[config.mk]
export PLATFORM = ihp-sg13g2
export DESIGN_NAME = mc_ctrl_fsm
export DESIGN_NICKNAME = d
export VERILOG_FILES = /design/src/rtl/mc_ctrl_fsm_pkg.sv /design/src/rtl/mc_ctrl_fsm_outdec.sv /design/src/rtl/mc_ctrl_fsm.sv
export SDC_FILE = /design/constraint.sdc
export NUM_CORES = 1
export LEC_CHECK = 0
export BUFFER_PORTS_ARGS = -buffer_cell sg13g2_buf_2
export CAP_MARGIN = 20
export CORE_AREA = 17 17 80 83
export DETAILED_ROUTE_END_ITERATION = 7
export DIE_AREA = 0 0 97 100
export PLACE_DENSITY = 0.63
export SYNTH_ARGS = -nofsm -noshare
export SYNTH_HDL_FRONTEND = slang
export SYNTH_HIERARCHICAL = 1
export SYNTH_SLANG_ARGS = --single-unit
[constraint.sdc]
create_clock -name clk -period 2.3 [get_ports clk]
set_input_delay 0.575 -clock clk [delete_from_list [all_inputs] [get_ports clk]]
set_output_delay 0.575 -clock clk [all_outputs]
set_load 0.01 [all_outputs]
[src/rtl/mc_ctrl_fsm_pkg.sv]
// Shared definitions for the multicycle MIPS controller: state encodings, opcodes,
// ALU op codes and the mux select codes that the datapath decodes identically.
package mc_ctrl_fsm_pkg;

    typedef enum logic [3:0] {
        S_IDLE     = 4'd0,
        S_FETCH    = 4'd1,
        S_DECODE   = 4'd2,
        S_MEMADR   = 4'd3,
        S_MEMRD    = 4'd4,
        S_MEMWB    = 4'd5,
        S_MEMWR    = 4'd6,
        S_RTYPE_EX = 4'd7,
        S_RTYPE_WB = 4'd8,
        S_IMM_EX   = 4'd9,
        S_IMM_WB   = 4'd10,
        S_BRANCH   = 4'd11,
        S_JUMP     = 4'd12,
        S_JAL      = 4'd13,
        S_JR       = 4'd14
    } state_t;

    localparam logic [5:0] OP_RTYPE = 6'b000000;
    localparam logic [5:0] OP_LW    = 6'b100011;
    localparam logic [5:0] OP_SW    = 6'b101011;
    localparam logic [5:0] OP_BEQ   = 6'b000100;
    localparam logic [5:0] OP_BNE   = 6'b000101;
    localparam logic [5:0] OP_ADDI  = 6'b001000;
    localparam logic [5:0] OP_ORI   = 6'b001101;
    localparam logic [5:0] OP_J     = 6'b000010;
    localparam logic [5:0] OP_JAL   = 6'b000011;
    localparam logic [5:0] FN_JR    = 6'b001000;

    localparam logic [1:0] ALU_ADD   = 2'b00;
    localparam logic [1:0] ALU_SUB   = 2'b01;
    localparam logic [1:0] ALU_FUNCT = 2'b10;
    localparam logic [1:0] ALU_OR    = 2'b11;

    localparam logic       IORD_PC     = 1'b0;
    localparam logic       IORD_ALUOUT = 1'b1;
    localparam logic [1:0] REGDST_RT   = 2'd0;
    localparam logic [1:0] REGDST_RD   = 2'd1;
    localparam logic [1:0] REGDST_RA   = 2'd2;
    localparam logic [1:0] MTR_ALUOUT  = 2'd0;
    localparam logic [1:0] MTR_MDR     = 2'd1;
    localparam logic [1:0] MTR_PC      = 2'd2;
    localparam logic       SRCA_PC     = 1'b0;
    localparam logic       SRCA_A      = 1'b1;
    localparam logic [1:0] SRCB_B      = 2'd0;
    localparam logic [1:0] SRCB_FOUR   = 2'd1;
    localparam logic [1:0] SRCB_IMM    = 2'd2;
    localparam logic [1:0] SRCB_IMMSH  = 2'd3;
    localparam logic [1:0] PCSRC_ALU   = 2'd0;
    localparam logic [1:0] PCSRC_ALUOUT = 2'd1;
    localparam logic [1:0] PCSRC_JUMP  = 2'd2;
    localparam logic [1:0] PCSRC_REG   = 2'd3;

    typedef struct packed {
        logic       pc_en;
        logic       iord;
        logic       mem_rd;
        logic       mem_wr;
        logic       ir_wr;
        logic [1:0] regdst;
        logic [1:0] memtoreg;
        logic       reg_wr;
        logic       alusrca;
        logic [1:0] alusrcb;
        logic [1:0] pcsrc;
        logic [1:0] alu_op;
    } ctrl_word_t;

endpackage

[src/rtl/mc_ctrl_fsm_outdec.sv]
// Combinational state -> control word decode. Every field defaults to 0 so no
// select is ever left undriven; pc_en/ir_wr here are unqualified requests.
module mc_ctrl_fsm_outdec
    import mc_ctrl_fsm_pkg::*;
(
    input  state_t     state,
    input  logic       imm_ori,
    output ctrl_word_t cw
);

    always_comb begin
        cw = '0;
        case (state)
            S_FETCH: begin
                cw.iord    = IORD_PC;
                cw.mem_rd  = 1'b1;
                cw.ir_wr   = 1'b1;
                cw.pc_en   = 1'b1;
                cw.alusrca = SRCA_PC;
                cw.alusrcb = SRCB_FOUR;
                cw.alu_op  = ALU_ADD;
                cw.pcsrc   = PCSRC_ALU;
            end
            S_DECODE: begin
                cw.alusrca = SRCA_PC;
                cw.alusrcb = SRCB_IMMSH;
                cw.alu_op  = ALU_ADD;
            end
            S_MEMADR: begin
                cw.alusrca = SRCA_A;
                cw.alusrcb = SRCB_IMM;
                cw.alu_op  = ALU_ADD;
            end
            S_MEMRD: begin
                cw.iord   = IORD_ALUOUT;
                cw.mem_rd = 1'b1;
            end
            S_MEMWB: begin
                cw.regdst   = REGDST_RT;
                cw.memtoreg = MTR_MDR;
                cw.reg_wr   = 1'b1;
            end
            S_MEMWR: begin
                cw.iord   = IORD_ALUOUT;
                cw.mem_wr = 1'b1;
            end
            S_RTYPE_EX: begin
                cw.alusrca = SRCA_A;
                cw.alusrcb = SRCB_B;
                cw.alu_op  = ALU_FUNCT;
            end
            S_RTYPE_WB: begin
                cw.regdst   = REGDST_RD;
                cw.memtoreg = MTR_ALUOUT;
                cw.reg_wr   = 1'b1;
            end
            S_IMM_EX: begin
                cw.alusrca = SRCA_A;
                cw.alusrcb = SRCB_IMM;
                cw.alu_op  = imm_ori ? ALU_OR : ALU_ADD;
            end
            S_IMM_WB: begin
                cw.regdst = REGDST_RT;
                cw.reg_wr = 1'b1;
            end
            S_BRANCH: begin
                cw.alusrca = SRCA_A;
                cw.alusrcb = SRCB_B;
                cw.alu_op  = ALU_SUB;
                cw.pcsrc   = PCSRC_ALUOUT;
                cw.pc_en   = 1'b1;
            end
            S_JUMP: begin
                cw.pcsrc = PCSRC_JUMP;
                cw.pc_en = 1'b1;
            end
            // PC already holds PC+4 here, so the link value comes straight from PC.
            S_JAL: begin
                cw.regdst   = REGDST_RA;
                cw.memtoreg = MTR_PC;
                cw.reg_wr   = 1'b1;
                cw.pcsrc    = PCSRC_JUMP;
                cw.pc_en    = 1'b1;
            end
            S_JR: begin
                cw.pcsrc = PCSRC_REG;
                cw.pc_en = 1'b1;
            end
            default: cw = '0;
        endcase
    end

endmodule

[src/rtl/mc_ctrl_fsm.sv]
// Multicycle MIPS control FSM: state register, dispatch and memory-ready stalls.
// Outputs are a Moore decode of the state, with FETCH/BRANCH pc_en qualified here.
module mc_ctrl_fsm
    import mc_ctrl_fsm_pkg::*;
#(
    parameter int USE_MEM_READY = 1,
    parameter int STATE_W       = 4
) (
    input  logic               clk,
    input  logic               rst_n,
    input  logic [5:0]         opcode,
    input  logic [5:0]         funct,
    input  logic               zero,
    input  logic               mem_ready,
    output logic               pc_en,
    output logic               iord_sel,
    output logic               mem_rd,
    output logic               mem_wr,
    output logic               ir_wr,
    output logic [1:0]         regdst_sel,
    output logic [1:0]         memtoreg_sel,
    output logic               reg_wr,
    output logic               alusrca_sel,
    output logic [1:0]         alusrcb_sel,
    output logic [1:0]         pcsrc_sel,
    output logic [1:0]         alu_op,
    output logic               illegal_op,
    output logic [STATE_W-1:0] state
);

    state_t     cur;
    logic       is_sw, is_ori, is_bne;
    logic       rdy;
    state_t     disp;
    logic       illegal;
    logic       pc_gate;
    ctrl_word_t cw;

    assign rdy = (USE_MEM_READY == 0) ? 1'b1 : mem_ready;

    always_comb begin
        disp    = S_FETCH;
        illegal = 1'b0;
        case (opcode)
            OP_LW, OP_SW:    disp = S_MEMADR;
            OP_RTYPE:        disp = (funct == FN_JR) ? S_JR : S_RTYPE_EX;
            OP_BEQ, OP_BNE:  disp = S_BRANCH;
            OP_ADDI, OP_ORI: disp = S_IMM_EX;
            OP_J:            disp = S_JUMP;
            OP_JAL:          disp = S_JAL;
            default:         illegal = 1'b1;
        endcase
    end

    // Opcode-dependent flags are captured in DECODE; the IR is not re-read later.
    always_ff @(posedge clk or negedge rst_n) begin
        if (!rst_n) begin
            cur    <= S_IDLE;
            is_sw  <= 1'b0;
            is_ori <= 1'b0;
            is_bne <= 1'b0;
        end else begin
            case (cur)
                S_IDLE:   cur <= S_FETCH;
                S_FETCH:  if (rdy) cur <= S_DECODE;
                S_DECODE: begin
                    cur    <= disp;
                    is_sw  <= (opcode == OP_SW);
                    is_ori <= (opcode == OP_ORI);
                    is_bne <= (opcode == OP_BNE);
                end
                S_MEMADR:   cur <= is_sw ? S_MEMWR : S_MEMRD;
                S_MEMRD:    if (rdy) cur <= S_MEMWB;
                S_MEMWR:    if (rdy) cur <= S_FETCH;
                S_RTYPE_EX: cur <= S_RTYPE_WB;
                S_IMM_EX:   cur <= S_IMM_WB;
                S_MEMWB, S_RTYPE_WB, S_IMM_WB, S_BRANCH,
                S_JUMP, S_JAL, S_JR: cur <= S_FETCH;
                default:    cur <= S_IDLE;
            endcase
        end
    end

    mc_ctrl_fsm_outdec u_outdec (
        .state   (cur),
        .imm_ori (is_ori),
        .cw      (cw)
    );

    always_comb begin
        pc_gate = 1'b1;
        if (cur == S_FETCH)
            pc_gate = rdy;
        else if (cur == S_BRANCH)
            pc_gate = is_bne ? ~zero : zero;
    end

    assign pc_en        = cw.pc_en & pc_gate;
    assign ir_wr        = cw.ir_wr & rdy;
    assign iord_sel     = cw.iord;
    assign mem_rd       = cw.mem_rd;
    assign mem_wr       = cw.mem_wr;
    assign regdst_sel   = cw.regdst;
    assign memtoreg_sel = cw.memtoreg;
    assign reg_wr       = cw.reg_wr;
    assign alusrca_sel  = cw.alusrca;
    assign alusrcb_sel  = cw.alusrcb;
    assign pcsrc_sel    = cw.pcsrc;
    assign alu_op       = cw.alu_op;
    assign illegal_op   = (cur == S_DECODE) & illegal;
    assign state        = STATE_W'(cur);

endmodule
Yosys cells after proc, flatten, opt, wreduce, memory -nomap -nowiden:

Index checks and enable logic that the tools add are counted.

* bits in registers: 7
* input port bits: 16
* output and inout bits: 22
* logic and storage cells: 72

* eq/ne operators: 26
* muxes and demuxes: 23
* bitwise operators: 4
* reductions and logical operators: 15

Operators with widths (count)
* one-hot mux 4 bit (8 select lines): 1
* equality test 4 bit, second input constant: 7
* one-hot mux 4 bit (6 select lines): 1
* equality test 6 x 4 -> 1 bit, second input constant: 3
* equality test 4 x 3 -> 1 bit, second input constant: 4
* two-way mux 4 bit: 4
* OR reduction 2 bit: 8
* equality test 6 x 2 -> 1 bit, second input constant: 2
* equality test 6 x 3 -> 1 bit, second input constant: 2
* equality test 6 bit, second input constant: 2
* one-hot mux 2 bit (3 select lines): 2
* one-hot mux 3 bit (4 select lines): 1
* two-way mux 1 bit: 10
* OR reduction 9 bit: 1
* equality test 4 x 2 -> 1 bit, second input constant: 2
* one-hot mux 2 bit (2 select lines): 2
* OR reduction 8 bit: 1
* logical NOT 6 bit: 1
* != test 2 bit, second input constant: 3
* OR reduction 5 bit: 1
* equality test 4 x 1 -> 1 bit, second input constant: 1
* logical NOT 4 bit: 1
* two-way mux 2 bit: 2
* OR reduction 4 bit: 1
* other kinds (3): 5

Logic depth before layout (Yosys ltp):

Gate-level depths: netlist (run 1).

* depth after elaboration: 5
* mapped depth: 6
* depth with buffers taken out: 5

Cells and area by module:

The synthesis (run 1) kept the hierarchy.

By module, submodules not included
* mc_ctrl_fsm: times used 1, cells each 80, area each 1036.0 um^2, seq. area each 342.9 um^2
* mc_ctrl_fsm_outdec: times used 1, cells each 38, area each 368.3 um^2, seq. area each 0.0 um^2

Least setup slack after synthesis (run 1):

OpenSTA, ideal clock, no wires.

* kind: input -> output
* start: input opcode[3]
* end: output illegal_op
* arrival time: 1105 ps
* required time: 1725 ps
* slack: 620 ps
* stages: 5
* path buffers: 1
* path through: buf_2 nor2b_1 xnor2_1 nor3_1 nor3_1

* word-level cells in the longest chain between the ends: 4
* elaborated cells on any way between the ends: 12
* those cells by class: eq/ne (8); mux (1); bitwise (1); reduce/logical (2)

Ends and longest elaborated chain
* from (decl): RTL line mc_ctrl_fsm.sv:11 `input logic [5:0] opcode,`
* equality test 6 bit, or another cell as far along: RTL line mc_ctrl_fsm.sv:44 `case (opcode)`
* OR reduction 9 bit (no line) *
* two-way mux 1 bit *: RTL line mc_ctrl_fsm.sv:44
* bitwise AND 1 bit *: RTL line mc_ctrl_fsm.sv:110 `assign illegal_op = (cur == S_DECODE) & illegal;`
* to (decl): RTL line mc_ctrl_fsm.sv:27 `output logic illegal_op,`

Mark *: on every way between the ends. The rest lies on a longest branch, timed or not.

Worst setup path in the final report (run 1):

Same ends and word-level chain as after synthesis.

==> impl_metrics.csv, run 1 <==
group,metric,value,unit
timing,drv_fanout,0,
timing,clock.fmax,580,MHz
clocking,cts_tree,"built",
route,wirelength,3.40,mm
synth,synth_cell_types,29,
setup_path,ff2ff_setup_slack,1.05,ns
route,vias_per_cell,5.58,
power_and_ir_drop,totalPowerFinal,769,µW
hold_path,hold_depth,2,
timing,slew_headroom,0.929,
global_routing,grt_pass1_wl,5.38,mm
global_routing,grt_usage,0.0496,
route,wire_per_inst,20.6,µm
job,drv_cap,0,
synth,synth_seq_cells,7,
die,initial_utilization,0.372,
route,num_vias,921,
layout,antennaDiodeCount,0,
setup_path,r2r_start,"state[3]$_DFFE_PN0P_",
global_routing,antenna_found_initial,0,
synth,synth_area_leader_cell,"dfrbpq_1",
setup_path,rr_endpoint,"state[3]$_DFFE_PN0P_",
setup_path,ff2ff_path_depth,7,
hold_path,hp-class,"reg2reg",
layout,fin_nets,182,
synth,ys.flop_type,"dfrbpq_1",
clocking,postCtsSetupBuffers,0,
clocking,numCtsBuffers,3,
place,io_buffers,37,
die,core_area,3770,µm²
clocking,clockBufferDepth,2,
die,ios,38,
route,drt_iter0_markers,61,
timing,finalCritPeriodShare,0.750,
global_routing,grt_pass1_vias,936,
setup_path,worst_ep_arrival_time,1.15,ns
clocking,path_clk_slew,0.04,ns
route,firstDrtPassIters,4,
place,dp_hpwl,2.85,mm
synth,yosys_warnings,4,
timing,tightest_slew,0.178,ns
place,gp_congestion,0.524,
clocking,clk_latency,0.14,ns
clocking,clkSinkCount,7,
die,tap_cells,0,
hold_path,holdPathEnd,"is_sw$_DFFE_PN0P_",
synth,yosys-top-cells-count,"nor2_1 (13), o21ai_1 (13), nor3_1 (12), nand2_1 (11), a21oi_1 (9)",
synth,ys_seq_area_frac,0.244,
timing,skew,0.000941,ns
layout,final-seq-area,343,µm²
layout,multi_input_area,951,µm²
power_and_ir_drop,leakage,0.130,µW
route,drt.antenna.violating_nets,0,
die,row_count,16,
clocking,hold_buffers,0,
timing,layout_min_cycle_time,1.73,ns
die,die_y,100,µm
synth,yosysTopAreaCellShare,0.244,
clocking,cts-htree-levels,1,
setup_path,critPathLaunchType,"primary input",
power_and_ir_drop,p_per_area,432,nW/µm²
die,die_area,9700,µm²
route,drc,0,
global_routing,grt_max_degree,9,
timing,report.final.hold_viol_count,0,
timing,finalMaxSlewViolations,0,
layout,area_growth,26.7,%
global_routing,gr-total-overflow,0,
timing,rsz0062_at_grt,"no",
clocking,cts_root_buffer,"buf_2",
synth,syn_nets,134,
synth,syn_inst,118,
setup_path,setup.worst_path.class,"in2out",
outcome,status,"completed",
synth,synth.avg_cell_area,11.9,µm²
power_and_ir_drop,max-vdd-ir-drop,3.16,mV
synth,syn_area,1400,µm²
synth,synth.area.top_cells,"dfrbpq_1 (24%), o21ai_1 (8.4%), nor3_1 (7.8%)",
setup_path,required,1.73,ns
timing,tns,0,ns
layout,fillers,251,
setup_path,path_max_fanout,8,
hold_path,min-delay-start,"is_sw$_DFFE_PN0P_",
layout,drive_gt1_frac,0.273,
setup_path,critPathCaptureType,"output port",
clocking,cts-resized-gates,0,
timing,setup-violations-final,0,
die,die_w,97,µm
[kinds of logic after synthesis]
| group | after synthesis | synth area share |
|---|---|---|
| AOI/OAI and AO/OA | 25 | 0.168 |
| xor gates and xnor gates | 4 | 0.0413 |
| buffers and inverters | 12 | 0.0788 |
| DFF | 7 | 0.244 |
| and+or+nand+nor | 70 | 0.468 |
[final cells by class]
| type | instances | area share |
|---|---|---|
| multi-input combinational | 99 | 0.534 |
| timing repair buffer | 48 | 0.233 |
| sequential | 7 | 0.193 |
| inverter | 7 | 0.0214 |
| clock buffer | 3 | 0.0153 |
| clock inverter | 1 | 0.00306 |
[flip-flops by register name, indices dropped and copies added (netlist names)]
| signal | count |
|---|---|
| state | 4 |
| is_bne | 1 |
| is_sw | 1 |
| is_ori | 1 |
[stage by stage]
stage / std cells / utilization / cell area [µm²] / hold WS, ns / worst slack (ns)
finish: 165 / 0.472 / 1780 / 0.299 / 0.574
global route: 165 / 0.472 / 1780 / 0.317 / 0.459
CTS: 165 / 0.472 / 1780 / 0.304 / 0.568
detailed placement: 161 / 0.463 / 1750 / 0.292 / 0.571
global placement: 161 / 0.463 / 1750 / 0.293 / 0.589
floorplan: 118 / - / 1400 / 0.262 / 0.620
[layer usage]
metal | vias up | GRT usage | wire (µm)
Metal5 | - | 0 | 0
Metal4 | 0 | 0 | 17
Metal3 | 6 | 0.0729 | 1570
Metal2 | 404 | 0.135 | 1810
Metal1 | 511 | - | -
[how the worst max path moves through the flow]
stage                            end  startpoint  depth (start not counted)
final                     illegal_op   opcode[3]                          7
after detailed placement  illegal_op   opcode[3]                          7
after global routing      illegal_op   opcode[3]                          7
after global placement    illegal_op   opcode[3]                          7
after CTS                 illegal_op   opcode[3]                          7
after floorplan           illegal_op   opcode[3]                          5
[report_power, final]
| group | switching (µW) | internal [µW] | total (µW) |
|---|---|---|---|
| registers | 32.1 | 225 | 257 |
| logic | 259 | 201 | 460 |
| clock network | 24.6 | 27.0 | 51.7 |
[layout by cell type, fill, tap and decap left out, types with 3 or more instances in the layout]
cell type | netlist | layout
a21oi_1 | 9 | 9
nand3_1 | 8 | 8
o21ai_1 | 13 | 13
inv_1 | 7 | 8
and2_1 | 3 | 3
nor3_1 | 12 | 12
nor4_1 | 3 | 3
xnor2_1 | 4 | 4
nor2_1 | 13 | 13
nor2b_1 | 5 | 5
nand2_1 | 11 | 11
buf_2 | 2 | 40
buf_1 | 1 | 11
dfrbpq_1 | 7 | 7
[worst max-delay path, cell delays in order]
cell,delay [ns]
buf_2,0.06
buf_1,0.13
nor2_1,0.08
a21oi_1,0.04
nor4_1,0.11
nor3_1,0.06
buf_2,0.09
Power figures use the tool's default switching activity.
==> run 2, diff against run 1 <==
==> constraint.sdc (replaced) <==
create_clock -name clk -period 1.6 [get_ports clk]
set_input_delay 0.4 -clock clk [delete_from_list [all_inputs] [get_ports clk]]
set_output_delay 0.4 -clock clk [all_outputs]
set_load 0.01 [all_outputs]
==> run 2 against run 1 <==
First-iteration DRC count decreased by 34%; largest power group unchanged; via count is 2.7% higher; core utilization is 0.19 points lower; hold slack barely moved; setup slack got worse by 0.41 ns; critical endpoint is now alusrcb_sel[1]; clock power increased by 52%; combinational power increased by 43%; power up 43%; largest cell class unchanged; critical path type is now reg2out; non-clock buffer count down 1; clock skew rose by 0.0016 ns; die area is the same.
==> impl_metrics.csv, run 2 (synthesized netlist as in run 1, its figures left out) <==
group,metric,value,unit
die,die_area,9700,µm²
power_and_ir_drop,max-vdd-ir-drop,8.19,mV
clocking,path_clk_slew,0.04,ns
die,ios,38,
die,die_y,100,µm
setup_path,ff2ff_setup_slack,0.37,ns
place,gp_congestion,0.525,
clocking,cts-resized-gates,0,
global_routing,grt_pass1_vias,959,
clocking,cts_tree,"built",
global_routing,grt_usage,0.0519,
layout,area_growth,26.2,%
clocking,cts_root_buffer,"buf_2",
hold_path,min-delay-start,"is_ori$_DFFE_PN0P_",
route,vias_per_cell,5.77,
die,initial_utilization,0.372,
setup_path,slowest_delay,0.26,ns
setup_path,setup.worst_path.class,"reg2out",
timing,clock.fmax,699,MHz
clocking,hold_buffers,0,
timing,layout_min_cycle_time,1.43,ns
route,wirelength,3.40,mm
timing,slew_headroom,0.931,
layout,fillers,256,
timing,tightest_slew,0.173,ns
route,wire_per_inst,20.7,µm
job,drv_cap,0,
die,die_w,97,µm
place,dp_hpwl,2.87,mm
layout,drive_gt1_frac,0.274,
place,io_buffers,37,
power_and_ir_drop,p_per_area,621,nW/µm²
timing,finalMaxSlewViolations,0,
die,tap_cells,0,
route,drc,0,
clocking,postCtsSetupBuffers,0,
global_routing,gr-total-overflow,0,
timing,setup-violations-final,0,
setup_path,critPathLaunchType,"register",
hold_path,hp-class,"reg2reg",
setup_path,cpLargestDelayFamily,"buffers and inverters",
setup_path,r2r_start,"state[3]$_DFFE_PN0P_",
layout,multi_input_area,951,µm²
timing,rsz0062_at_grt,"no",
setup_path,critPathCaptureType,"output port",
die,core_area,3770,µm²
clocking,clk_latency,0.15,ns
hold_path,holdPathEnd,"is_ori$_DFFE_PN0P_",
global_routing,grt_pass1_wl,5.62,mm
layout,largest_reg_flops,4,
clocking,numCtsBuffers,3,
power_and_ir_drop,leakage,0.129,µW
route,drt_iter0_markers,40,
clocking,clkSinkCount,7,
timing,skew,0.00255,ns
timing,finalCritPeriodShare,0.895,
outcome,status,"completed",
timing,report.final.hold_viol_count,0,
clocking,cts-htree-levels,1,
hold_path,hold_depth,2,
global_routing,grt_max_degree,9,
route,firstDrtPassIters,4,
clocking,clockBufferDepth,2,
die,row_count,16,
layout,final_common_cell,"buf_2",
setup_path,crit_chain,"buf_1 -> nor2b_1 -> nand2_1 -> a21oi_1 -> buf_2",
layout,final_cell_mix,"buf_2 (40), nor2_1 (13), o21ai_1 (13), nor3_1 (12), nand2_1 (11)",
timing,drv_fanout,0,
setup_path,worst_ep_arrival_time,1.03,ns
layout,antennaDiodeCount,0,
setup_path,rr_endpoint,"state[3]$_DFFE_PN0P_",
route,drt.antenna.violating_nets,0,
setup_path,critPathSlowestCell,"dfrbpq_1",
setup_path,ff2ff_path_depth,7,
route,num_vias,946,
global_routing,antenna_found_initial,0,
layout,fin_nets,181,
setup_path,required,1.20,ns
timing,tns,0,ns
setup_path,path_max_fanout,8,
layout,final-seq-area,343,µm²
timing,holdWs,0.299,ns
setup_path,critical_path_buf_inv_count,2,
-- run 2: cell count changes in the layout (fill, tap and decap cells not counted) --
cell	previous run	this run
buf_1	11	10
-- run 2: power breakdown --
group / internal, µW / switching (µW) / total (µW)
Combinational: 286 / 371 / 657
Clock: 38.8 / 39.5 / 78.4
Sequential: 324 / 42.4 / 366
Total: 648 / 453 / 1100
-- run 2: per-layer routing --
metal,routed length (µm),up-vias,part of all wire,global-route usage
Metal1,-,507,-,-
Metal2,1820,427,0.54,0.147
Metal3,1540,12,0.45,0.0725
Metal4,35,0,0.010,0
Metal5,0,-,0,0
-- run 2: metrics by stage --
stage | cells | total power [µW] | util | instance area (µm²) | worst slack (ns)
2_1_floorplan | 118 | 815 | - | 1400 | 0.270
3_3_place_gp | 160 | 1030 | 0.461 | 1740 | 0.243
3_5_place_dp | 160 | 1030 | 0.461 | 1740 | 0.223
4_1_cts | 164 | 1110 | 0.470 | 1770 | 0.153
5_1_grt | 164 | 1200 | 0.470 | 1770 | 0.0431
6_report | 164 | 1100 | 0.470 | 1770 | 0.169
-- run 2: final cells by class --
| cell class | instances | area share |
|---|---|---|
| Multi-Input combinational cell | 99 | 0.536 |
| Clock inverter | 1 | 0.00307 |
| Timing Repair Buffer | 47 | 0.230 |
| Inverter | 7 | 0.0215 |
| Clock buffer | 3 | 0.0154 |
| Sequential cell | 7 | 0.193 |
-- run 2: how the worst max path moves through the flow --
stage	slack, ns	cells past startpoint	start	to
detailed placement	0.22	7	opcode[3]	illegal_op
floorplan	0.27	5	opcode[3]	illegal_op
CTS	0.15	4	state[0]$_DFFE_PN0P_	pc_en
finish	0.17	5	state[0]$_DFFE_PN0P_	alusrcb_sel[1]
global placement	0.24	7	opcode[3]	illegal_op
global route	0.04	5	state[0]$_DFFE_PN0P_	alusrcb_sel[1]
-- run 2: tightest hold or removal path: cells and delay by family (launching register included) --
kind            cells  cell delay [ns]
compound gates      1             0.04
flops               1             0.19
simple gates        1             0.04
==> run 3, diff against run 2 <==
--- a/config.mk
+++ b/config.mk
@@ -5,7 +5,7 @@
 export SDC_FILE = /design/constraint.sdc
 export NUM_CORES = 1
 export LEC_CHECK = 0
-export BUFFER_PORTS_ARGS = -buffer_cell sg13g2_buf_2
+export BUFFER_PORTS_ARGS = -buffer_cell sg13g2_buf_4
 export CAP_MARGIN = 20
 export CORE_AREA = 17 17 80 83
 export DETAILED_ROUTE_END_ITERATION = 7
==> run 3 against run 2 <==
Global-route usage rose by 0.23 points; critical endpoint is now illegal_op; final cell count rose by 0.61%; highest routed layer unchanged; critical path type is now in2out; hold slack got worse by 0.0035 ns.
==> impl_metrics.csv, run 3 (synthesized netlist as in run 1, its figures left out) <==
group,metric,value,unit
setup_path,ff2ff_path_depth,7,
clocking,numCtsBuffers,3,
global_routing,metal2_usage,0.154,
clocking,cts-resized-gates,0,
setup_path,required,1.20,ns
layout,fin_nets,182,
place,dpl_worst_slack,0.179,ns
global_routing,metal4_usage,0,
die,tap_cells,0,
layout,antennaDiodeCount,0,
timing,skew,0.00172,ns
timing,report.final.hold_viol_count,0,
global_routing,gr-total-overflow,0,
die,die_y,100,µm
global_routing,grt_max_degree,9,
setup_path,critPathCaptureType,"output port",
setup_path,cp-endpoint,"illegal_op",
route,wirelength,3.56,mm
setup_path,setup.worst_path.start,"opcode[3]",
hold_path,hp-class,"reg2reg",
hold_path,hold_depth,2,
place,gp_congestion,0.519,
route,drt.antenna.violating_nets,0,
route,drt_iter0_markers,40,
layout,largest_reg_flops,4,
die,core_area,3770,µm²
die,die_area,9700,µm²
power_and_ir_drop,p_per_area,607,nW/µm²
route,firstDrtPassIters,4,
power_and_ir_drop,leakage,0.122,µW
timing,drv_fanout,0,
clocking,postCtsSetupBuffers,0,
place,dp_hpwl,3.00,mm
setup_path,worst_ep_arrival_time,1.03,ns
timing,rsz0062_at_grt,"no",
power_and_ir_drop,max-vdd-ir-drop,4.63,mV
layout,final_cell_mix,"buf_4 (37), nor2_1 (13), o21ai_1 (13), nor3_1 (12)",
layout,fin_area,1980,µm²
clocking,cts_root_buffer,"buf_2",
timing,setup-violations-final,0,
outcome,status,"completed",
place,dpl_cell_area,1950,µm²
clocking,clockBufferDepth,2,
die,row_count,16,
global_routing,grt_busiest_layer,"Metal2",
route,drc,0,
timing,tns,0,ns
setup_path,critPathLaunchType,"primary input",
route,wire_per_inst,21.6,µm
timing,tightest_slew,0.176,ns
route,num_vias,968,
layout,final_common_cell,"buf_4",
die,initial_utilization,0.372,
setup_path,ff2ff_setup_slack,0.36,ns
clocking,path_clk_slew,0.04,ns
clocking,clk_latency,0.14,ns
route,vias_per_cell,5.87,
global_routing,metal3_usage,0.0752,
clocking,clkSinkCount,7,
setup_path,rr_endpoint,"state[3]$_DFFE_PN0P_",
job,drv_cap,0,
timing,setup_ws,0.168,ns
global_routing,antenna_found_initial,0,
die,die_w,97,µm
setup_path,path_max_fanout,8,
clocking,cts-htree-levels,1,
layout,area_growth,41.1,%
layout,drive_gt1_frac,0.273,
timing,finalMaxSlewViolations,0,
global_routing,grt_pass1_wl,5.85,mm
die,ios,38,
clocking,hold_buffers,0,
global_routing,grt_usage,0.0543,
timing,layout_min_cycle_time,1.43,ns
timing,finalCritPeriodShare,0.895,
timing,clock.fmax,699,MHz
clocking,cts_tree,"built",
timing,slew_headroom,0.930,
global_routing,grt_pass1_vias,973,
setup_path,setup.worst_path.class,"in2out",
setup_path,r2r_start,"state[3]$_DFFE_PN0P_",
place,io_buffers,37,
==> run 3: cell types whose count changed in the layout (fill, tap and decap cells not counted) <==
cell and change:
buf_2 -37, buf_4 +37, buf_1 +1
==> run 3: worst max-delay path, stage by stage <==
cell     delay, ns
buf_4         0.06
buf_1         0.15
nor2_1        0.06
a21oi_1       0.08
nor4_1        0.05
nor3_1        0.10
buf_4         0.12
==> run 3: per-stage QoR <==
stage | cells | power [µW] | utilization | hold WS [ns]
5_1_grt | 165 | 1300 | 0.525 | 0.307
2_1_floorplan | 118 | 815 | - | 0.262
3_3_place_gp | 161 | 1130 | 0.516 | 0.282
4_1_cts | 165 | 1220 | 0.525 | 0.297
6_report | 165 | 1200 | 0.525 | 0.295
3_5_place_dp | 161 | 1140 | 0.516 | 0.284
==> run 3: how the worst min path moves through the flow <==
stage | startpoint | endpoint | slack [ns]
global placement | is_sw$_DFFE_PN0P_ | is_sw$_DFFE_PN0P_ | 0.28
detailed placement | is_sw$_DFFE_PN0P_ | is_sw$_DFFE_PN0P_ | 0.28
CTS | is_sw$_DFFE_PN0P_ | is_sw$_DFFE_PN0P_ | 0.30
floorplan | is_sw$_DFFE_PN0P_ | is_sw$_DFFE_PN0P_ | 0.26
finish | is_sw$_DFFE_PN0P_ | is_sw$_DFFE_PN0P_ | 0.30
global route | is_sw$_DFFE_PN0P_ | is_sw$_DFFE_PN0P_ | 0.31
==> run 3: area by class of cell <==
| cell class | instances | area (µm²) |
|---|---|---|
| clock inverter | 1 | 5.44 |
| multi-input combinational | 99 | 951 |
| sequential | 7 | 343 |
| clock buffer | 3 | 27.2 |
| timing repair buffer | 48 | 617 |
| fill | 240 | 1790 |
| inverter | 7 | 38.1 |
==> run 3: routing by layer <==
| metal | part of all wire | wire length [µm] |
|---|---|---|
| Metal5 | 0 | 0 |
| Metal4 | 0.018 | 65 |
| Metal3 | 0.44 | 1570 |
| Metal2 | 0.54 | 1930 |
==> run 3: power breakdown <==
part,total [µW],internal [µW],switching (µW)
clock network,74.1,38.7,35.3
registers,369,324,44.6
logic,761,378,383
